Note: the PDK is modified. The flow below ran on IHP SG13G2 with a modified .lib file, in which the cells' delays, pin capacitances and power were randomly rescaled. The results are therefore not those of the original IHP SG13G2. The other PDK files (.lef, .gds, wire RC) are unchanged.

### src/rtl/serial_min_distance_finder_if.sv
// Handshake and result bus for the serial minimum-distance finder.
interface serial_min_distance_finder_if #(
  parameter int WIDTH = 8,
  parameter int IDX_W = 4
);
  logic             start;
  logic             in_valid;
  logic             in_ready;
  logic [WIDTH-1:0] in_dist;
  logic             in_last;
  logic             busy;
  logic             done;
  logic [WIDTH-1:0] min_dist;
  logic [IDX_W-1:0] min_idx;
  logic [IDX_W-1:0] count;

  modport master (
    output start, in_valid, in_dist, in_last,
    input  in_ready, busy, done, min_dist, min_idx, count
  );

  modport slave (
    input  start, in_valid, in_dist, in_last,
    output in_ready, busy, done, min_dist, min_idx, count
  );
endinterface

### src/rtl/serial_min_distance_finder.sv
// Streams unsigned distances and tracks the minimum and its index, comparing
// each candidate against the running minimum 2 bits per cycle, MSB pair first.
module serial_min_distance_finder #(
  parameter int WIDTH = 8,
  parameter int IDX_W = 4
) (
  input  logic                          clk,
  input  logic                          rst,
  serial_min_distance_finder_if.slave   bus
);
  localparam int NPAIR = WIDTH / 2;
  localparam int PW    = (NPAIR > 1) ? $clog2(NPAIR) : 1;

  typedef enum logic [2:0] {IDLE, ACCEPT, COMPARE, UPDATE, DONE_HOLD} state_t;

  state_t           state_q;
  logic             in_ready_q, busy_q, done_q;
  logic [WIDTH-1:0] min_dist_q, cand_q;
  logic [IDX_W-1:0] min_idx_q, cand_idx_q, count_q;
  logic             first_q, last_q, eq_q, lt_q;
  logic [PW-1:0]    pair_q;

  // One 2-bit slice of the eq/lt cascade, selected by the pair pointer.
  logic [1:0] a_pair, b_pair;
  logic       eq_d, lt_d;
  always_comb begin
    a_pair = cand_q[2*int'(pair_q) +: 2];
    b_pair = min_dist_q[2*int'(pair_q) +: 2];
    lt_d   = lt_q | (eq_q & (a_pair < b_pair));
    eq_d   = eq_q & (a_pair == b_pair);
  end

  logic xfer;
  assign xfer = bus.in_valid & in_ready_q;

  always_ff @(posedge clk or posedge rst) begin
    if (rst) begin
      state_q    <= IDLE;
      in_ready_q <= 1'b0;
      busy_q     <= 1'b0;
      done_q     <= 1'b0;
      min_dist_q <= '0;
      min_idx_q  <= '0;
      count_q    <= '0;
      cand_q     <= '0;
      cand_idx_q <= '0;
      first_q    <= 1'b0;
      last_q     <= 1'b0;
      eq_q       <= 1'b1;
      lt_q       <= 1'b0;
      pair_q     <= '0;
    end else begin
      done_q <= 1'b0;
      unique case (state_q)
        IDLE, DONE_HOLD: begin
          if (bus.start) begin
            state_q    <= ACCEPT;
            count_q    <= '0;
            first_q    <= 1'b1;
            busy_q     <= 1'b1;
            in_ready_q <= 1'b1;
          end
        end
        ACCEPT: begin
          if (xfer) begin
            if (first_q) begin
              min_dist_q <= bus.in_dist;
              min_idx_q  <= '0;
              count_q    <= IDX_W'(1);
              first_q    <= 1'b0;
              if (bus.in_last) begin
                state_q    <= DONE_HOLD;
                done_q     <= 1'b1;
                busy_q     <= 1'b0;
                in_ready_q <= 1'b0;
              end
            end else begin
              cand_q     <= bus.in_dist;
              cand_idx_q <= count_q;
              count_q    <= count_q + IDX_W'(1);
              last_q     <= bus.in_last;
              eq_q       <= 1'b1;
              lt_q       <= 1'b0;
              pair_q     <= PW'(NPAIR - 1);
              in_ready_q <= 1'b0;
              state_q    <= COMPARE;
            end
          end
        end
        COMPARE: begin
          // Fixed latency: every pair is visited even once the outcome is known.
          eq_q   <= eq_d;
          lt_q   <= lt_d;
          pair_q <= pair_q - PW'(1);
          if (pair_q == '0) state_q <= UPDATE;
        end
        UPDATE: begin
          if (lt_q) begin
            min_dist_q <= cand_q;
            min_idx_q  <= cand_idx_q;
          end
          if (last_q) begin
            state_q <= DONE_HOLD;
            done_q  <= 1'b1;
            busy_q  <= 1'b0;
          end else begin
            state_q    <= ACCEPT;
            in_ready_q <= 1'b1;
          end
        end
        default: state_q <= IDLE;
      endcase
    end
  end

  assign bus.in_ready = in_ready_q;
  assign bus.busy     = busy_q;
  assign bus.done     = done_q;
  assign bus.min_dist = min_dist_q;
  assign bus.min_idx  = min_idx_q;
  assign bus.count    = count_q;
endmodule
### src/flat_wrapper.sv
// flat-port wrapper written by rule: the top's interface ports become plain ports
module serial_min_distance_finder_flat 
#(
  parameter int WIDTH = 8,
  parameter int IDX_W = 4
)
  (clk, rst, bus_start, bus_in_valid, bus_in_dist, bus_in_last, bus_in_ready, bus_busy, bus_done, bus_min_dist, bus_min_idx, bus_count);
  serial_min_distance_finder_if #(.WIDTH(WIDTH), .IDX_W(IDX_W)) bus_i ();
  input  logic clk;
  input  logic rst;
  input wire logic [$bits(bus_i.start)-1:0] bus_start;
  input wire logic [$bits(bus_i.in_valid)-1:0] bus_in_valid;
  input wire logic [$bits(bus_i.in_dist)-1:0] bus_in_dist;
  input wire logic [$bits(bus_i.in_last)-1:0] bus_in_last;
  output wire logic [$bits(bus_i.in_ready)-1:0] bus_in_ready;
  output wire logic [$bits(bus_i.busy)-1:0] bus_busy;
  output wire logic [$bits(bus_i.done)-1:0] bus_done;
  output wire logic [$bits(bus_i.min_dist)-1:0] bus_min_dist;
  output wire logic [$bits(bus_i.min_idx)-1:0] bus_min_idx;
  output wire logic [$bits(bus_i.count)-1:0] bus_count;
  assign bus_i.start = bus_start;
  assign bus_i.in_valid = bus_in_valid;
  assign bus_i.in_dist = bus_in_dist;
  assign bus_i.in_last = bus_in_last;
  assign bus_in_ready = bus_i.in_ready;
  assign bus_busy = bus_i.busy;
  assign bus_done = bus_i.done;
  assign bus_min_dist = bus_i.min_dist;
  assign bus_min_idx = bus_i.min_idx;
  assign bus_count = bus_i.count;
  serial_min_distance_finder #(.WIDTH(WIDTH), .IDX_W(IDX_W)) u_core (.clk(clk), .rst(rst), .bus(bus_i));
endmodule
### config.mk
export PLATFORM = ihp-sg13g2
export DESIGN_NAME = serial_min_distance_finder_flat
export DESIGN_NICKNAME = d
export VERILOG_FILES = /design/src/rtl/serial_min_distance_finder_if.sv /design/src/rtl/serial_min_distance_finder.sv /design/src/flat_wrapper.sv
export SDC_FILE = /design/constraint.sdc
export NUM_CORES = 1
export LEC_CHECK = 0
export BUFFER_PORTS_ARGS = -buffer_cell sg13g2_buf_2
export CORE_UTILIZATION = 35
export CTS_BUF_LIST = sg13g2_buf_4
export CTS_CLUSTER_DIAMETER = 80
export DETAILED_ROUTE_END_ITERATION = 7
export LIB_FILES = /design/modified/sg13g2_stdcell_typ_1p20V_25C.lib
export PLACE_DENSITY = 0.64
export SETUP_SLACK_MARGIN = 0.4
export SYNTH_ARGS = -nofsm -noshare
export SYNTH_HDL_FRONTEND = slang
export SYNTH_SLANG_ARGS = --single-unit
### constraint.sdc
create_clock -name clk -period 1.6 [get_ports clk]
set_clock_uncertainty 0.05 [all_clocks]
set_input_delay 0.24 -clock clk [delete_from_list [all_inputs] [get_ports clk]]
set_output_delay 0.24 -clock clk [all_outputs]
set_load 0.02 [all_outputs]
### ihp-sg13g2_excerpts/config.mk
# From ihp-sg13g2/config.mk (excerpt)
# The design's config.mk overrides what is set with ?=.
export DONT_USE_CELLS += \
sg13g2_lgcp_1 \
sg13g2_sighold \
sg13g2_slgcp_1 \
sg13g2_dfrbp_2
export IO_PLACER_V ?= Metal2
export IO_PLACER_H ?= Metal3
export MIN_ROUTING_LAYER    ?= Metal2
export MAX_ROUTING_LAYER    ?= Metal5
### ihp-sg13g2_excerpts/tech.lef
# From ihp-sg13g2/lef/sg13g2_tech.lef (excerpt)
LAYER Metal1
  TYPE ROUTING ;
  DIRECTION HORIZONTAL ;
  PITCH 0.42 ;
  WIDTH 0.16 ;
END Metal1
LAYER Metal2
  TYPE ROUTING ;
  DIRECTION VERTICAL ;
  PITCH 0.48 ;
  WIDTH 0.20 ;
END Metal2
LAYER Metal3
  TYPE ROUTING ;
  DIRECTION HORIZONTAL ;
  PITCH 0.42 ;
  WIDTH 0.20 ;
END Metal3
LAYER Metal4
  TYPE ROUTING ;
  DIRECTION VERTICAL ;
  PITCH 0.48 ;
  WIDTH 0.20 ;
END Metal4
LAYER Metal5
  TYPE ROUTING ;
  DIRECTION HORIZONTAL ;
  PITCH 0.42 ;
  WIDTH 0.20 ;
END Metal5
# From ihp-sg13g2/lef/sg13g2_stdcell.lef (excerpt)
SITE CoreSite
  CLASS CORE ;
  SIZE 0.48 BY 3.78 ;
END CoreSite
### ihp-sg13g2_excerpts/setRC.tcl
# From ihp-sg13g2/setRC.tcl (excerpt)
# kohm/um and pF/um, for estimates until the routed wires are extracted.
set_layer_rc -layer Metal2 -resistance 2.53519E-03 -capacitance 1.69121E-04
set_layer_rc -layer Metal3 -resistance 1.54329E-03 -capacitance 1.82832E-04
set_layer_rc -layer Metal4 -resistance 6.31424E-04 -capacitance 1.66454E-04
set_layer_rc -layer Metal5 -resistance 6.84051E-04 -capacitance 8.57431E-05
set_wire_rc -signal -resistance 2.07259E-03 -capacitance 1.73072E-04
set_wire_rc -clock -resistance 2.48603E-03 -capacitance 1.44812E-04
### ihp-sg13g2_excerpts/modified/cells.lib
/* modified .lib (not the original values) */
/* An excerpt, not the whole library; the values are the modified ones that the flow read. Cells:
   for some kinds of gate, the type with the most instances after synthesis (run 1). Some cells of
   the worst setup path after synthesis (run 1) are included. Some of that path's arcs have their
   delay table, with only the index points near the path's slews and loads. Of an arc's conditions,
   only those that set its delay on the path are kept. Further tables are examples, with their first
   few index points only. Everything else is left out. */
/* /design/modified/sg13g2_stdcell_typ_1p20V_25C.lib (modified) */
library (sg13g2_stdcell_typ_1p20V_25C) {
  delay_model : table_lookup;
  capacitive_load_unit (1,pf);
  leakage_power_unit : "1pW";
  time_unit : "1ns";
  voltage_unit : "1V";
  nom_voltage : 1.2;
  power_lut_template (POWER_7x7ds1) {
    variable_1 : input_transition_time;
    variable_2 : total_output_net_capacitance;
  }
  lu_table_template (TIMING_DELAY_7x7ds1) {
    variable_1 : input_net_transition;
    variable_2 : total_output_net_capacitance;
  }
  power_lut_template (passive_POWER_7x1ds1) {
    variable_1 : input_transition_time;
  }
  cell (sg13g2_a21oi_1) {
    area : 9.072;
    cell_leakage_power : 46.9356;
    pin (Y) {
      direction : "output";
      function : "!((A1*A2)+B1)";
      timing () {
        related_pin : "A1";
        timing_sense : negative_unate;
        timing_type : combinational;
        cell_rise (TIMING_DELAY_7x7ds1) {
          index_1 ("0.0186, 0.0966, 0.174");
          index_2 ("0.001, 0.0234");
          values ( \
            "0.0389355, 0.148323", \
            "0.0602977, 0.175264", \
            "0.0719914, 0.197915" \
          );
        }
      }
    }
    pin (A1) {
      direction : "input";
      capacitance : 0.0029235;
    }
    pin (A2) {
      direction : "input";
      capacitance : 0.00295801;
    }
    pin (B1) {
      direction : "input";
      capacitance : 0.00279194;
    }
  }
  cell (sg13g2_and2_1) {
    area : 9.072;
    cell_leakage_power : 60.5484;
    pin (X) {
      direction : "output";
      function : "(A*B)";
      timing () {
        related_pin : "A";
        timing_sense : positive_unate;
        timing_type : combinational;
        cell_rise (TIMING_DELAY_7x7ds1) {
          index_1 ("0.0186, 0.0966, 0.174");
          index_2 ("0.001, 0.0234, 0.039");
          values ( \
            "0.0483972, 0.0986099, 0.130513", \
            "0.0718957, 0.122819, 0.154667", \
            "0.087316, 0.138842, 0.170855" \
          );
        }
      }
    }
    pin (A) {
      direction : "input";
      capacitance : 0.00333075;
    }
    pin (B) {
      direction : "input";
      capacitance : 0.00332232;
    }
  }
  cell (sg13g2_buf_4) {
    area : 14.5152;
    cell_leakage_power : 242.895;
    pin (X) {
      direction : "output";
      function : "A";
    }
    pin (A) {
      direction : "input";
      capacitance : 0.00529407;
    }
  }
  cell (sg13g2_buf_8) {
    area : 23.5872;
    pin (X) {
      direction : "output";
      function : "A";
      timing () {
        related_pin : "A";
        timing_sense : positive_unate;
        timing_type : combinational;
        cell_fall (TIMING_DELAY_7x7ds1) {
          index_1 ("0.0186, 0.0966");
          index_2 ("0.001, 0.1872, 0.312");
          values ( \
            "0.0674537, 0.137585, 0.175803", \
            "0.107212, 0.178638, 0.21692" \
          );
        }
      }
    }
    pin (A) {
      direction : "input";
      capacitance : 0.0122491;
    }
  }
  cell (sg13g2_dfrbpq_1) {
    area : 48.9888;
    cell_leakage_power : 255.258;
    pin (Q) {
      direction : "output";
      function : "IQ";
      timing () {
        related_pin : "CLK";
        timing_sense : non_unate;
        timing_type : rising_edge;
        cell_rise (TIMING_DELAY_7x7ds1) {
          index_1 ("0.0186, 0.0966");
          index_2 ("0.0234, 0.039");
          values ( \
            "0.290238, 0.346982", \
            "0.34021, 0.397106" \
          );
        }
      }
    }
    pin (CLK) {
      direction : "input";
      capacitance : 0.00371137;
      internal_power () {
        rise_power (passive_POWER_7x1ds1) {
          index_1 ("0.0186, 0.0966");
          values ( \
            "0.00784323, 0.00756895" \
          );
        }
      }
    }
    pin (D) {
      direction : "input";
      capacitance : 0.00190229;
    }
    pin (RESET_B) {
      direction : "input";
      capacitance : 0.00681612;
    }
    ff (IQ,IQN) {
      clear : "RESET_B'";
      clocked_on : "CLK";
      next_state : "D";
    }
  }
  cell (sg13g2_inv_1) {
    area : 5.4432;
    cell_leakage_power : 28.9815;
    pin (Y) {
      direction : "output";
      function : "!(A)";
      timing () {
        related_pin : "A";
        timing_sense : negative_unate;
        timing_type : combinational;
        cell_rise (TIMING_DELAY_7x7ds1) {
          index_1 ("0.0186, 0.0966");
          index_2 ("0.001, 0.0234, 0.039");
          values ( \
            "0.0252946, 0.104423, 0.157609", \
            "0.0489951, 0.156676, 0.211981" \
          );
        }
      }
    }
    pin (A) {
      direction : "input";
      capacitance : 0.00283878;
    }
  }
  cell (sg13g2_mux2_1) {
    area : 18.144;
    cell_leakage_power : 103.462;
    pin (X) {
      direction : "output";
      function : "(!S*A0)+(S*A1)";
      timing () {
        related_pin : "S";
        timing_sense : negative_unate;
        timing_type : combinational;
        when : "(A0 * !A1)";
        cell_fall (TIMING_DELAY_7x7ds1) {
          index_1 ("0.0186, 0.0966, 0.174");
          index_2 ("0.001, 0.0234");
          values ( \
            "0.174645, 0.257902", \
            "0.21671, 0.299876", \
            "0.243515, 0.326533" \
          );
        }
      }
      internal_power () {
        related_pin : "S";
        rise_power (POWER_7x7ds1) {
          index_1 ("0.0186, 0.0966");
          index_2 ("0.001, 0.0234");
          values ( \
            "0.00635374, 0.00662016", \
            "0.0062898, 0.00654271" \
          );
        }
      }
    }
    pin (A0) {
      direction : "input";
      capacitance : 0.00280836;
    }
    pin (A1) {
      direction : "input";
      capacitance : 0.00291346;
    }
    pin (S) {
      direction : "input";
      capacitance : 0.00510081;
    }
  }
  cell (sg13g2_nand2_1) {
    area : 7.2576;
    cell_leakage_power : 38.9979;
    pin (Y) {
      direction : "output";
      function : "!(A*B)";
    }
    pin (A) {
      direction : "input";
      capacitance : 0.00392486;
    }
    pin (B) {
      direction : "input";
      capacitance : 0.00405024;
    }
  }
  cell (sg13g2_nand2b_1) {
    area : 9.072;
    pin (Y) {
      direction : "output";
      function : "!(!A_N*B)";
      timing () {
        related_pin : "B";
        timing_sense : negative_unate;
        timing_type : combinational;
        cell_rise (TIMING_DELAY_7x7ds1) {
          index_1 ("0.0186, 0.0966");
          index_2 ("0.001, 0.0234, 0.039");
          values ( \
            "0.0196175, 0.0678654, 0.100433", \
            "0.0392544, 0.100371, 0.133748" \
          );
        }
      }
    }
    pin (A_N) {
      direction : "input";
      capacitance : 0.00304936;
    }
    pin (B) {
      direction : "input";
      capacitance : 0.0041145;
    }
  }
  cell (sg13g2_nor2_1) {
    area : 7.2576;
    cell_leakage_power : 73.8019;
    pin (Y) {
      direction : "output";
      function : "!(A+B)";
    }
    pin (A) {
      direction : "input";
      capacitance : 0.00294946;
    }
    pin (B) {
      direction : "input";
      capacitance : 0.00283149;
    }
  }
  cell (sg13g2_nor2b_2) {
    area : 12.7008;
    pin (Y) {
      direction : "output";
      function : "!(A+!B_N)";
      timing () {
        related_pin : "A";
        timing_sense : negative_unate;
        timing_type : combinational;
        cell_fall (TIMING_DELAY_7x7ds1) {
          index_1 ("0.174, 0.3294");
          index_2 ("0.001, 0.0468");
          values ( \
            "0.046456, 0.147726", \
            "0.0581578, 0.196694" \
          );
        }
      }
    }
    pin (A) {
      direction : "input";
      capacitance : 0.0055015;
    }
    pin (B_N) {
      direction : "input";
      capacitance : 0.00260006;
    }
  }
  cell (sg13g2_o21ai_1) {
    area : 9.072;
    cell_leakage_power : 97.5128;
    pin (Y) {
      direction : "output";
      function : "!((A1+A2)*B1)";
      timing () {
        related_pin : "A1";
        timing_sense : negative_unate;
        timing_type : combinational;
        cell_rise (TIMING_DELAY_7x7ds1) {
          index_1 ("0.0186, 0.0966");
          index_2 ("0.001, 0.0234");
          values ( \
            "0.0481259, 0.161011", \
            "0.0686508, 0.184343" \
          );
        }
      }
      internal_power () {
        related_pin : "B1";
        rise_power (POWER_7x7ds1) {
          index_1 ("0.0186, 0.0966, 0.174");
          index_2 ("0.001, 0.0234");
          values ( \
            "0.0012083, 0.00157471", \
            "0.00109887, 0.00140631", \
            "0.00120466, 0.00130311" \
          );
        }
      }
    }
    pin (A1) {
      direction : "input";
      capacitance : 0.00418072;
    }
    pin (A2) {
      direction : "input";
      capacitance : 0.00414234;
    }
    pin (B1) {
      direction : "input";
      capacitance : 0.00397994;
    }
  }
  cell (sg13g2_or2_1) {
    area : 9.072;
    cell_leakage_power : 62.0433;
    pin (X) {
      direction : "output";
      function : "(A+B)";
      timing () {
        related_pin : "A";
        timing_sense : positive_unate;
        timing_type : combinational;
        cell_rise (TIMING_DELAY_7x7ds1) {
          index_1 ("0.0186, 0.0966");
          index_2 ("0.001, 0.0234, 0.039");
          values ( \
            "0.0653854, 0.141916, 0.192298", \
            "0.108495, 0.185632, 0.236076" \
          );
        }
      }
    }
    pin (A) {
      direction : "input";
      capacitance : 0.00264156;
    }
    pin (B) {
      direction : "input";
      capacitance : 0.00245792;
    }
  }
  cell (sg13g2_xnor2_1) {
    area : 14.5152;
    cell_leakage_power : 142.18;
    pin (Y) {
      direction : "output";
      function : "!(A^B)";
      timing () {
        related_pin : "A";
        timing_sense : non_unate;
        timing_type : combinational;
        cell_rise (TIMING_DELAY_7x7ds1) {
          index_1 ("0.0186, 0.0966, 0.174");
          index_2 ("0.001, 0.0234");
          values ( \
            "0.0429729, 0.147268", \
            "0.0647309, 0.172681", \
            "0.0782473, 0.19463" \
          );
        }
      }
    }
    pin (A) {
      direction : "input";
      capacitance : 0.00562179;
    }
    pin (B) {
      direction : "input";
      capacitance : 0.00508831;
    }
  }
}
# results with the modified .lib
**Yosys cells after proc, flatten, opt, wreduce, memory -nomap -nowiden**

Cells that the tools add are included.

- Register bits after elaboration: 40
- Latch bits: 0
- RAM bits: 0
- Memory bits (read-only): 0
- Bits of input ports: 13
- Output and inout bits: 19
- Memories: 0

- Add/subtract/negate cells: 2
- Multipliers: 0
- Div/mod/pow operators: 0
- Magnitude comparators: 1
- Eq/ne operators: 15
- Shifts and indexed selects: 2
- Muxes and demuxes: 45
- Bitwise operators: 5
- Reduce and logical (&&, ||, !) cells: 14

Operator list:

| operator | number |
|---|---|
| two-way mux 4 bit | 6 |
| two-way mux 8 bit | 3 |
| two-way mux 3 bit | 6 |
| two-way mux 1 bit | 17 |
| case mux 4 bit (2 select lines) | 2 |
| case mux 8 bit (2 select lines) | 1 |
| indexed part select 8 x 4 -> 2 bit | 2 |
| case mux 3 bit (4 select lines) | 1 |
| != test 2 x 1 -> 1 bit (second input constant) | 5 |
| AND reduction 3 bit | 3 |
| != test 2 bit (second input constant) | 4 |
| case mux 1 bit (2 select lines) | 4 |
| AND reduction 4 bit | 2 |
| == test 3 x 2 -> 1 bit (second input constant) | 2 |
| case mux 1 bit (3 select lines) | 2 |
| AND reduction 6 bit | 1 |
| nonzero test 2 bit | 3 |
| AND reduction 5 bit | 1 |
| adder 4 x 1 -> 4 bit (second input constant) | 1 |
| two-way mux 2 bit | 2 |
| case mux 2 bit (2 select lines) | 1 |
| AND 1 bit | 3 |
| == test 3 x 1 -> 1 bit (second input constant) | 1 |
| == test 3 bit (second input constant) | 1 |
| 10 further kinds | 10 |

**Logic depth before layout (Yosys ltp)**

Gate-level depths: netlist (run 1).

- Depth after elaboration: 5
- Gate-level depth with buffers: 7
- Depth with buffers taken out: 5

**Worst setup path before layout (run 1)**

No wires, ideal clock.

- Kind: reg-to-reg
- Start point: register u_core.state_q[2]
- End point: register u_core.min_dist_q[0], in the netlist u_core.bus.min_dist[0]
- Library setup time: 0.165 ns
- Arrival: 0.979 ns
- Slack: 0.406 ns
- Cell stages (with the launch flop): 7
- Path buffers: 3
- Cell sequence: dfrbpq_1 -> nor2b_2 -> buf_8 -> nand2b_1 -> buf_4 -> buf_4 -> mux2_1

- Longest elaborated chain between the ends: 3
- Elaborated cells on any way between the ends: 8

Ends and longest elaborated chain:

| item | RTL line | text |
|---|---|---|
| start: declaration | serial_min_distance_finder.sv:16 | `state_t state_q;` |
| start signal: assignment | serial_min_distance_finder.sv:38 | `state_q <= IDLE;` |
| start signal: assignment | serial_min_distance_finder.sv:57 | `state_q <= ACCEPT;` |
| start signal: assignment | serial_min_distance_finder.sv:72 | `state_q <= DONE_HOLD;` |
| == test 3 x 2 -> 1 bit or == test 3 x 1 -> 1 bit (tied branches) | serial_min_distance_finder.sv:54 | `unique case (state_q)` |
| != test 2 x 1 -> 1 bit (no source line) or nonzero test 2 bit (tied branches) | - |  |
| AND reduction 4 bit (no source line) | - |  |
| end signal: assignment | serial_min_distance_finder.sv:67 | `min_dist_q <= bus.in_dist;` |
| end signal: assignment | serial_min_distance_finder.sv:99 | `min_dist_q <= cand_q;` |
| end: declaration | serial_min_distance_finder.sv:18 | `logic [WIDTH-1:0] min_dist_q, cand_q;` |

Several ways; a longest one is shown, not always the timed one.
A chain may end at the register's enable or synchronous reset.

**Worst setup path in the final report (run 1)**

- Start point: register u_core.state_q[0]
- End point: register u_core.min_dist_q[7], in the netlist u_core.bus.min_dist[7]

Same word-level chain as after synthesis.

**Cells and area after synthesis (run 1), for the excerpt's cell types**

Cells by type:

| cell | number | total area (µm²) |
|---|---|---|
| dfrbpq_1 | 40 | 1,959.6 |
| mux2_1 | 28 | 508.0 |
| o21ai_1 | 16 | 145.2 |
| a21oi_1 | 11 | 99.8 |
| nand2_1 | 11 | 79.8 |
| nor2_1 | 10 | 72.6 |
| nand2b_1 | 8 | 72.6 |
| inv_1 | 6 | 32.7 |
| buf_4 | 4 | 58.1 |
| and2_1 | 3 | 27.2 |
| or2_1 | 3 | 27.2 |
| buf_8 | 2 | 47.2 |
| xnor2_1 | 1 | 14.5 |
| nor2b_2 | 1 | 12.7 |
| types not in the excerpt (12) | 36 | 475.2 |
| total | 180 | 3,632.2 |

**Worst setup path after synthesis (run 1), arc by arc**

No wires, ideal clock.

- Kind: reg-to-reg
- Launch clock arrival: 0.0000 ns

Arc by arc:

| cell | pins | edges | input slew (ns) | output load (pF) | cell delay (ns) |
|---|---|---|---|---|---|
| dfrbpq_1 | CLK to Q | rise to rise | 0.0000 | 0.0322 | 0.3103 |
| nor2b_2 | A to Y | rise to fall | 0.1812 | 0.0159 | 0.0805 |
| buf_8 | A to X | fall to fall | 0.0575 | 0.0395 | 0.1019 |
| nand2b_1 | B to Y | fall to rise | 0.0336 | 0.0055 | 0.0336 |
| buf_4 | A to X | rise to rise | 0.0296 | 0.0364 | 0.1131 |
| buf_4 | A to X | rise to rise | 0.0568 | 0.0443 | 0.1358 |
| mux2_1 | S to X | rise to fall | 0.0656 | 0.0019 | 0.2034 |

- Arrival: 0.9786 ns
- Required time: 1.3846 ns
- Slack: 0.4060 ns

# results with the modified .lib
==> reports/results.ini, run 1 <==
[floorplan]
die-height_um=136.9
initial_core_util=0.3649
fp-row-count=26
io_pins=32
floorplan.die_area_mm2=0.01873
n_tap_cell=0
core_mm2=0.009954
die_w_um=136.9

[cts]
path_clk_slew_ns=0.05
clk-insertion-delay-late_ns=0.27
cts.sink_count=40
root_buffer=sg13g2_buf_4
cts_buf_count=9
holdBufCountCts=0
cts_tree=done
clk_path_buf_depth=2
cts-htree-levels=3

[global_routing]
via_count_of_the_first_global_routing_pass=1535
grt_antenna_before_repair=0
overall_fraction_of_global_route_tracks_in_use=0.04725
grt_first_pass_wirelength_mm=9.849
grt.overflow.total=0
pin_count_of_the_biggest_net_entering_global_routing=9

[critical_path]
crit_fanout=8
r2r_setup_slack_ns=0.42
worst-endpoint-required_ns=1.67
timing.critical_path.max_delay_family=multiplexers
cpMostUsedCell=sg13g2_mux2_1
crit_path_top_delay_cell=sg13g2_dfrbpq_1
max_stage_delay_ns=0.25
timing.critical_path.arrival_ns=1.24
worstSetupStartpointType=register
end_kind=register
critPathBufInv=0
worstPathCellList=nor2b_2 > nand2_2 > mux2_1 > mux2_1
setup.worst_path.class=register to register

[routing]
vias_per_cell=6.264
wl_metal3_mm=2.776
detail_route.drc_violations=0
detail_route.first_pass.iterations=4
metal4_wirelength_um=172
metal2_length_mm=3.420
vias=1497
totalWireLength_mm=6.369
final_antenna_net_count=0
starting_drt_drc_count=118
post_drt_wl_per_cell_um=26.65

[synthesis]
muxShareOfSynthArea=0.1818
yosys_warnings=1
post_synth_xor_area_fraction=0.003996
synthSimpleGateAreaFrac=0.1334
yosysUniqueCellTypes=26
ys_seq_area_frac=0.5395
syn_area_per_cell_um2=20.18
synthDominantAreaCellType=sg13g2_dfrbpq_1
synth.top_cells.by_area=sg13g2_dfrbpq_1 54%, sg13g2_mux2_1 14%, sg13g2_mux4_1 4.2%, sg13g2_o21ai_1 4.0%, sg13g2_a21oi_1 2.7%
synth.cell_area_mm2=0.003632
synth_compound_gate_area_share=0.09686
register_bit_total_from_synthesis=40
synth_nets=193
top_area_cell_type_share_of_the_netlist_area=0.5395
main_combinational_cell_family_by_area_after_synthesis=multiplexers
count_of_mapped_cells_out_of_synthesis=180

[sta]
fin_setup_tns_ns=0
pins_over_their_fanout_limit=0
timing.final.crit_share=0.7356
rsz_0062_raised_after_global_routing=yes
achievable-frequency_mhz=849.7
worstMarginPinSlew_ns=0.3110
timing.max_slew.rel_slack=0.8760
layout_min_cycle_time_ns=1.177
finalSetupViolCount=0
finalHoldViolations=0
timing.final.ws_setup_ns=0.4231
final-max-slew-violation-count=0

[placement]
pre_cts_ws_ns=0.2599
port_buffers=31
place_congestion=0.4750
dp.cells=221
dp_wirelength_mm=4.724

[layout]
total_area_of_multi_input_combinational_cells_mm2=0.001535
finalNonFillerCells=239
most_common_library_cell_in_the_layout_ignoring_fill_and_taps=sg13g2_buf_2
most_frequent_cells_in_the_layout=36 x sg13g2_buf_2, 35 x sg13g2_dfrbpq_1, 28 x sg13g2_mux2_1
finalNetCount=254
post-route-util=0.4269
areaGrowthSynthToFinish_pct=16.98
diodes=0
drive_gt1_frac=0.2762
seq_area_mm2=0.001969
layout.filler_cells=618

[pwr]
p_leak_nw=208.4
maximum_resistive_drop_on_vdd_mv=4.784
power_mw=3.402
pwr_density_cell_mw_per_mm2=800.5

[run_status]
result_of_the_run=finished clean

[hold_path]
hold_path_class=input port to register

[job]
drv_cap=0

==> registers in the layout (all words and copies together) (netlist names) <==
name                 count
u_core.bus.busy          1
u_core.bus.count         4
u_core.bus.done          1
u_core.bus.in_ready      1
u_core.bus.min_dist      8
u_core.bus.min_idx       4
u_core.cand_idx_q        4
u_core.cand_q            8
u_core.eq_q              1
u_core.first_q           1
u_core.last_q            1
u_core.lt_q              1
u_core.pair_q            2
u_core.state_q           3
==> layout make-up <==
| cell class | instances | area share |
|---|---|---|
| Timing Repair Buffer | 59 | 0.1366 |
| Clock buffer | 9 | 0.03074 |
| Inverter | 6 | 0.008113 |
| Sequential cell | 40 | 0.4633 |
| Multi-Input combinational cell | 125 | 0.3612 |
==> report_power, final <==
part	total [mW]	internal, mW	switching [mW]
logic	1.37	0.653	0.715
registers	1.63	1.37	0.261
clock network	0.406	0.144	0.261
==> routing by layer <==
metal   up-vias  GRT usage  part of all wire
Metal5        -          0                 0
Metal3       37    0.07298              0.44
Metal1      798          -                 -
Metal4        0          0             0.027
Metal2      662     0.1222              0.54
==> cell families after synthesis <==
group | after synthesis
simple gates | 56
xor+xnor | 1
mux | 32
compound gates | 36
buf+inv | 15
flops | 40
==> worst reg2reg max path, stage delays in order, from the launching register on <==
cell and delay [ns]:
sg13g2_dfrbpq_1 0.25, sg13g2_nor2b_2 0.18, sg13g2_nand2_2 0.18, sg13g2_mux2_1 0.22, sg13g2_mux2_1 0.15
==> path summary, 6_finish.rpt <==
path | from | end | cells after the start
min reg2reg | u_core.lt_q$_DFFE_PP0P_ | u_core.lt_q$_DFFE_PP0P_ | 2
min in group asynchronous | rst | u_core.bus.count[3]$_DFFE_PP0P_ | 2
max reg2reg | u_core.state_q[0]$_DFFE_PP0P_ | u_core.bus.min_dist[7]$_DFFE_PP0P_ | 4
min | bus_in_last | u_core.bus.done$_DFF_PP0_ | 3
max | u_core.state_q[0]$_DFFE_PP0P_ | u_core.bus.min_dist[7]$_DFFE_PP0P_ | 4
max in group asynchronous | rst | u_core.bus.min_dist[1]$_DFFE_PP0P_ | 4
==> cells in the mapped netlist, drive strengths merged <==
master  number
a21o         3
a21oi       11
a221oi       1
a22oi        5
and2         3
buf          9
dfrbpq      40
inv          6
mux2        28
mux4         4
nand2       12
nand2b       8
nand3        9
nand3b       2
nand4        1
nor2        10
nor2b        4
nor3         4
o21ai       16
or2          3
xnor2        1
==> metrics by stage <==
step,hold slack (ns),area (um^2)
floorplan,0.2631,3634
global placement,0.2790,3939
detailed placement,0.2864,3939
CTS,0.1397,4144
global route,0.1427,4249
finish,0.1581,4249
==> what timing repair did <==
item / CTS / global route
resized for setup: 10 / 13
pin swaps: 1 / 3
setup endpoints to repair: 31 / 30
setup buffers: 4 / 5
endpoints found under the hold margin: 0 / 0
Note: power is estimated with default switching activity, not from simulation.
==> inputs of run 2 (changes only) <==
--- a/config.mk
+++ b/config.mk
@@ -11,7 +11,7 @@
 export CTS_CLUSTER_DIAMETER = 80
 export DETAILED_ROUTE_END_ITERATION = 7
 export LIB_FILES = /design/modified/sg13g2_stdcell_typ_1p20V_25C.lib
-export PLACE_DENSITY = 0.64
+export PLACE_DENSITY = 0.62
 export SETUP_SLACK_MARGIN = 0.4
 export SYNTH_ARGS = -nofsm -noshare
 export SYNTH_HDL_FRONTEND = slang
==> constraint.sdc (replaced) <==
create_clock -name clk -period 1.1 [get_ports clk]
set_clock_uncertainty 0.05 [all_clocks]
set_input_delay 0.165 -clock clk [delete_from_list [all_inputs] [get_ports clk]]
set_output_delay 0.165 -clock clk [all_outputs]
set_load 0.02 [all_outputs]
# results with the modified .lib
==> reports/results.ini, run 2 (synthesized netlist as in run 1, its figures left out) <==
[placement]
port_buffers=31
dp_wirelength_mm=4.773
placed_cell_area_mm2=0.004086
place_congestion=0.4818

[routing]
totalWireLength_mm=7.027
detail_route.first_pass.iterations=4
detail_route.drc_violations=0
metal4_wirelength_um=246
final_antenna_net_count=0
wl_metal3_mm=2.958
vias=1674
vias_per_cell=6.154
post_drt_wl_per_cell_um=25.83
metal2_length_mm=3.823
starting_drt_drc_count=95

[layout]
most_common_library_cell_in_the_layout_ignoring_fill_and_taps=sg13g2_buf_2
drive_gt1_frac=0.3897
areaGrowthSynthToFinish_pct=33.52
total_area_of_multi_input_combinational_cells_mm2=0.001564
diodes=0
layout.filler_cells=563
finalNetCount=282
seq_area_mm2=0.001996
most_frequent_cells_in_the_layout=36 x sg13g2_buf_2, 28 x sg13g2_mux2_1, 26 x sg13g2_buf_1
design_area_mm2=0.004850

[critical_path]
end_kind=register
r2r_setup_slack_ns=-0.07
worstSetupStartpointType=register
setup.worst_path.class=register to register
ff2ff_path_depth=6
timing.critical_path.arrival_ns=1.24
worstReg2RegStart=u_core.state_q[1]$_DFFE_PP0P_
worst_r2r_endpoint=u_core.cand_q[3]$_DFFE_PP0P_
worst-endpoint-required_ns=1.17
crit_fanout=6

[cts]
cts-htree-levels=3
cts_buf_count=9
cts_tree=done
cts.sink_count=40
clk-insertion-delay-late_ns=0.27
root_buffer=sg13g2_buf_4
path_clk_slew_ns=0.05
clk_path_buf_depth=2

[sta]
timing.final.crit_share=1.066
layout_min_cycle_time_ns=1.173
finalHoldViolations=0
worstMarginPinSlew_ns=0.2186
final-max-slew-violation-count=0
finalSetupViolCount=27
timing.max_slew.rel_slack=0.9128
rsz_0062_raised_after_global_routing=yes
pins_over_their_fanout_limit=0
timing.final.ws_setup_ns=-0.07313
achievable-frequency_mhz=852.4
timing.hold.ws_ns=0.07242

[pwr]
maximum_resistive_drop_on_vdd_mv=8.088
p_leak_nw=200.8
pwr_density_cell_mw_per_mm2=1160

[floorplan]
core_mm2=0.009954
initial_core_util=0.3649
floorplan.die_area_mm2=0.01873
die_w_um=136.9
die-height_um=136.9
n_tap_cell=0
fp-row-count=26
io_pins=32

[hold_path]
min_path_cells=3
hold_path_class=input port to register
hp-start=bus_in_last
hold-path-endpoint=u_core.bus.done$_DFF_PP0_

[global_routing]
grt_antenna_before_repair=0
grt_first_pass_wirelength_mm=11.08
pin_count_of_the_biggest_net_entering_global_routing=9
grt.overflow.total=0
via_count_of_the_first_global_routing_pass=1745
overall_fraction_of_global_route_tracks_in_use=0.05281

[run_status]
result_of_the_run=finished with violations
violations_in_the_final_reports=setup timing

[job]
drv_cap=0

==> run 2: cell types whose count changed in the layout (fill, tap and decap cells not counted), moves of 2 or more <==
cell	before	now
sg13g2_buf_8	4	23
sg13g2_dfrbpq_1	35	20
sg13g2_dfrbpq_2	5	20
sg13g2_buf_1	16	26
sg13g2_inv_1	5	10
sg13g2_nor2_1	8	5
sg13g2_nor2_2	2	5
sg13g2_a21oi_1	10	8
sg13g2_a21oi_2	1	3
sg13g2_nand2_1	11	9
sg13g2_nand2_2	1	3
==> run 2: report_power, final <==
group	internal, mW	switching (mW)
registers	2.02	0.365
logic	1.33	1.28
clock network	0.227	0.413
total	3.57	2.06
==> run 2: repair_timing <==
action	4_1_cts	5_1_grt
cloned	0	0
gates resized for setup	39	25
hold buffers	0	0
endpoints found under the setup margin	59	59
setup buffers	20	7
pin swaps	8	7
==> run 2: critical path: stages (launching register included) <==
cell,delay [ns]
sg13g2_dfrbpq_2,0.30
sg13g2_buf_2,0.13
sg13g2_nor2_2,0.04
sg13g2_nand3_1,0.04
sg13g2_buf_4,0.12
sg13g2_buf_4,0.13
sg13g2_mux2_1,0.20
==> run 2: routing by layer <==
layer,GRT usage,part of all wire,vias up
Metal1,-,-,856
Metal2,0.1392,0.54,767
Metal3,0.07925,0.42,51
Metal4,0.0004919,0.035,0
Metal5,0,0,-
==> run 2: metrics by stage <==
stage | utilization | cells | TNS (ns) | setup slack, ns | total power, mW
final | 0.4872 | 272 | -1.252 | -0.07313 | 5.627
after global routing | 0.4872 | 272 | -2.795 | -0.1171 | 5.996
after CTS | 0.4614 | 265 | -0.5277 | -0.04403 | 5.341
after detailed placement | 0.4105 | 231 | -0.9812 | -0.06389 | 4.295
after global placement | 0.4105 | 231 | -0.8040 | -0.05685 | 4.278
after floorplan | - | 180 | -0.04665 | -0.005839 | 3.763
==> run 2: how the worst max path moves through the flow <==
stage                                        startpoint                                 end
after global routing       u_core.pair_q[0]$_DFFE_PP0P_             u_core.eq_q$_DFFE_PP1P_
after floorplan           u_core.state_q[0]$_DFFE_PP0P_  u_core.bus.min_dist[6]$_DFFE_PP0P_
after CTS                 u_core.state_q[0]$_DFFE_PP0P_  u_core.bus.min_dist[5]$_DFFE_PP0P_
final                     u_core.state_q[1]$_DFFE_PP0P_        u_core.cand_q[3]$_DFFE_PP0P_
after global placement    u_core.state_q[1]$_DFFE_PP0P_  u_core.bus.min_dist[3]$_DFFE_PP0P_
after detailed placement  u_core.state_q[1]$_DFFE_PP0P_  u_core.bus.min_dist[7]$_DFFE_PP0P_
==> run 2: cell type report <==
| cell class | count | share of cell area |
|---|---|---|
| multi-input combinational | 125 | 0.3225 |
| clock buffer | 9 | 0.02694 |
| sequential | 40 | 0.4115 |
| timing repair buffer | 87 | 0.2241 |
| inverter | 6 | 0.009353 |
| clock inverter | 5 | 0.005612 |
==> inputs of run 3 (changes only) <==
--- a/config.mk
+++ b/config.mk
@@ -12,6 +12,7 @@
 export DETAILED_ROUTE_END_ITERATION = 7
 export LIB_FILES = /design/modified/sg13g2_stdcell_typ_1p20V_25C.lib
 export PLACE_DENSITY = 0.62
+export REMOVE_ABC_BUFFERS = 1
 export SETUP_SLACK_MARGIN = 0.4
 export SYNTH_ARGS = -nofsm -noshare
 export SYNTH_HDL_FRONTEND = slang
# results with the modified .lib
==> reports/results.ini, run 3 (synthesized netlist as in run 1, its figures left out) <==
[run_status]
result_of_the_run=finished with violations
violations_in_the_final_reports=setup timing

[cts]
cts.sink_count=40
cts-htree-levels=3
clk_path_buf_depth=2
cts_tree=done
clk-insertion-delay-late_ns=0.27
path_clk_slew_ns=0.05
root_buffer=sg13g2_buf_4
cts_buf_count=9

[floorplan]
n_tap_cell=0
die-height_um=136.9
initial_core_util=0.3649
floorplan.die_area_mm2=0.01873
io_pins=32
fp-row-count=26
core_mm2=0.009954
die_w_um=136.9

[global_routing]
overall_fraction_of_global_route_tracks_in_use=0.04916
grt.overflow.total=0
pin_count_of_the_biggest_net_entering_global_routing=9
grt_antenna_before_repair=0
gr-usage-metal2=0.1242
gr-usage-metal3=0.07814
via_count_of_the_first_global_routing_pass=1629
gr-usage-metal4=0
grt-busiest-layer=Metal2
grt_first_pass_wirelength_mm=10.19

[critical_path]
worstPathCellList=nor2b_2 > nand2_2 > mux2_1 > mux2_1
worst-endpoint-required_ns=1.17
end_kind=register
setup.worst_path.class=register to register
crit_fanout=8
worstSetupStartpointType=register
max_stage_delay_ns=0.25
timing.critical_path.arrival_ns=1.23
crit_path_top_delay_cell=sg13g2_dfrbpq_1
cpMostUsedCell=sg13g2_mux2_1

[sta]
achievable-frequency_mhz=860.6
rsz_0062_raised_after_global_routing=yes
timing.final.crit_share=1.056
finalHoldViolations=0
timing.final.ws_setup_ns=-0.06195
worstMarginPinSlew_ns=0.2052
timing.hold.ws_ns=0.08392
timing.max_slew.rel_slack=0.9182
pins_over_their_fanout_limit=0
layout_min_cycle_time_ns=1.162
finalSetupViolCount=28
final-max-slew-violation-count=0

[pwr]
p_leak_nw=200.0
power.share.sequential=0.438
clock_group_share_of_total_power=0.108
pwr-share-comb=0.453
pwr_density_cell_mw_per_mm2=1145
maximum_resistive_drop_on_vdd_mv=13.55
netSwitchingFraction=0.3614
power.net_switching_mw=1.971
power_report.internal_total_mw=3.482

[placement]
dp_wirelength_mm=4.724
port_buffers=31
dp.cells=237
place_congestion=0.4662

[job]
drv_cap=0

[layout]
finalNonFillerCells=268
areaGrowthSynthToFinish_pct=31.07
drive_gt1_frac=0.3769
most_frequent_cells_in_the_layout=35 x sg13g2_buf_2, 32 x sg13g2_buf_1, 28 x sg13g2_mux2_1
finalNetCount=283
most_common_library_cell_in_the_layout_ignoring_fill_and_taps=sg13g2_buf_2
diodes=0

[hold_path]
hold_path_class=input port to register

[routing]
starting_drt_drc_count=95
detail_route.first_pass.iterations=4
detail_route.drc_violations=0
post_drt_wl_per_cell_um=24.22
vias_per_cell=5.687
vias=1524
final_antenna_net_count=0
totalWireLength_mm=6.492

-- run 3: cell types whose count changed in the layout (fill, tap and decap cells not counted), sizes merged --
cell / delta
inv: -5
buf: +1
-- run 3: metrics by stage --
stage / worst slack [ns] / utilization / instance area [um^2] / power [mW] / setup TNS [ns]
2_1_floorplan: -0.6095 / - / 3504 / 3.628 / -33.41
3_3_place_gp: -0.09635 / 0.4110 / 4091 / 4.271 / -1.355
3_5_place_dp: -0.1341 / 0.4110 / 4091 / 4.303 / -1.704
4_1_cts: -0.06665 / 0.4604 / 4583 / 5.274 / -1.033
5_1_grt: -0.1522 / 0.4783 / 4761 / 5.832 / -3.214
6_report: -0.06195 / 0.4783 / 4761 / 5.454 / -1.077
-- run 3: layer usage --
layer	routed length [um]	up-vias	part of all wire
Metal5	0	-	0
Metal4	101	0	0.016
Metal3	2809	12	0.43
Metal2	3581	659	0.55
Metal1	-	853	-
-- run 3: power by group through the flow --
stage,Combinational (mW),Sequential [mW],Clock (mW)
2_1_floorplan,1.17,2.46,0
3_3_place_gp,1.92,2.35,0
3_5_place_dp,1.94,2.36,0
4_1_cts,2.30,2.36,0.614
5_1_grt,2.70,2.45,0.684
6_report,2.47,2.39,0.591
-- run 3: final timing paths --
path	endpoint	slack (ns)	startpoint	depth (start not counted)
max	u_core.bus.min_dist[7]$_DFFE_PP0P_	-0.06	u_core.state_q[0]$_DFFE_PP0P_	4
min	u_core.bus.done$_DFF_PP0_	0.08	bus_in_last	3
max reg2reg	u_core.bus.min_dist[7]$_DFFE_PP0P_	-0.06	u_core.state_q[0]$_DFFE_PP0P_	4
min reg2reg	u_core.bus.min_idx[0]$_DFFE_PP0P_	0.31	u_core.cand_idx_q[0]$_DFFE_PP0P_	2
max in group asynchronous	u_core.cand_idx_q[3]$_DFFE_PP0P_	0.47	rst	4
min in group asynchronous	u_core.cand_q[4]$_DFFE_PP0P_	0.27	rst	3
-- run 3: repair_timing --
item / in CTS / in global routing
resized for setup: 45 / 20
setup buffers: 18 / 4
hold endpoints to repair: 0 / 0
setup endpoints to repair: 59 / 65
pin swaps: 15 / 5
hold buffers: 0 / 0
-- run 3: cell type report --
| type | count | area [um^2] |
|---|---|---|
| inverter | 6 | 36.29 |
| multi-input combinational | 125 | 1575 |
| clock buffer | 9 | 130.6 |
| sequential | 40 | 1992 |
| fill | 585 | 5193 |
| timing repair buffer | 88 | 1027 |
-- run 3: critical path: cells and delay by family (launching register included) --
kind,cells,cell delay (ns)
flip-flops,1,0.25
AND/OR/NAND/NOR,2,0.35
multiplexers,2,0.35
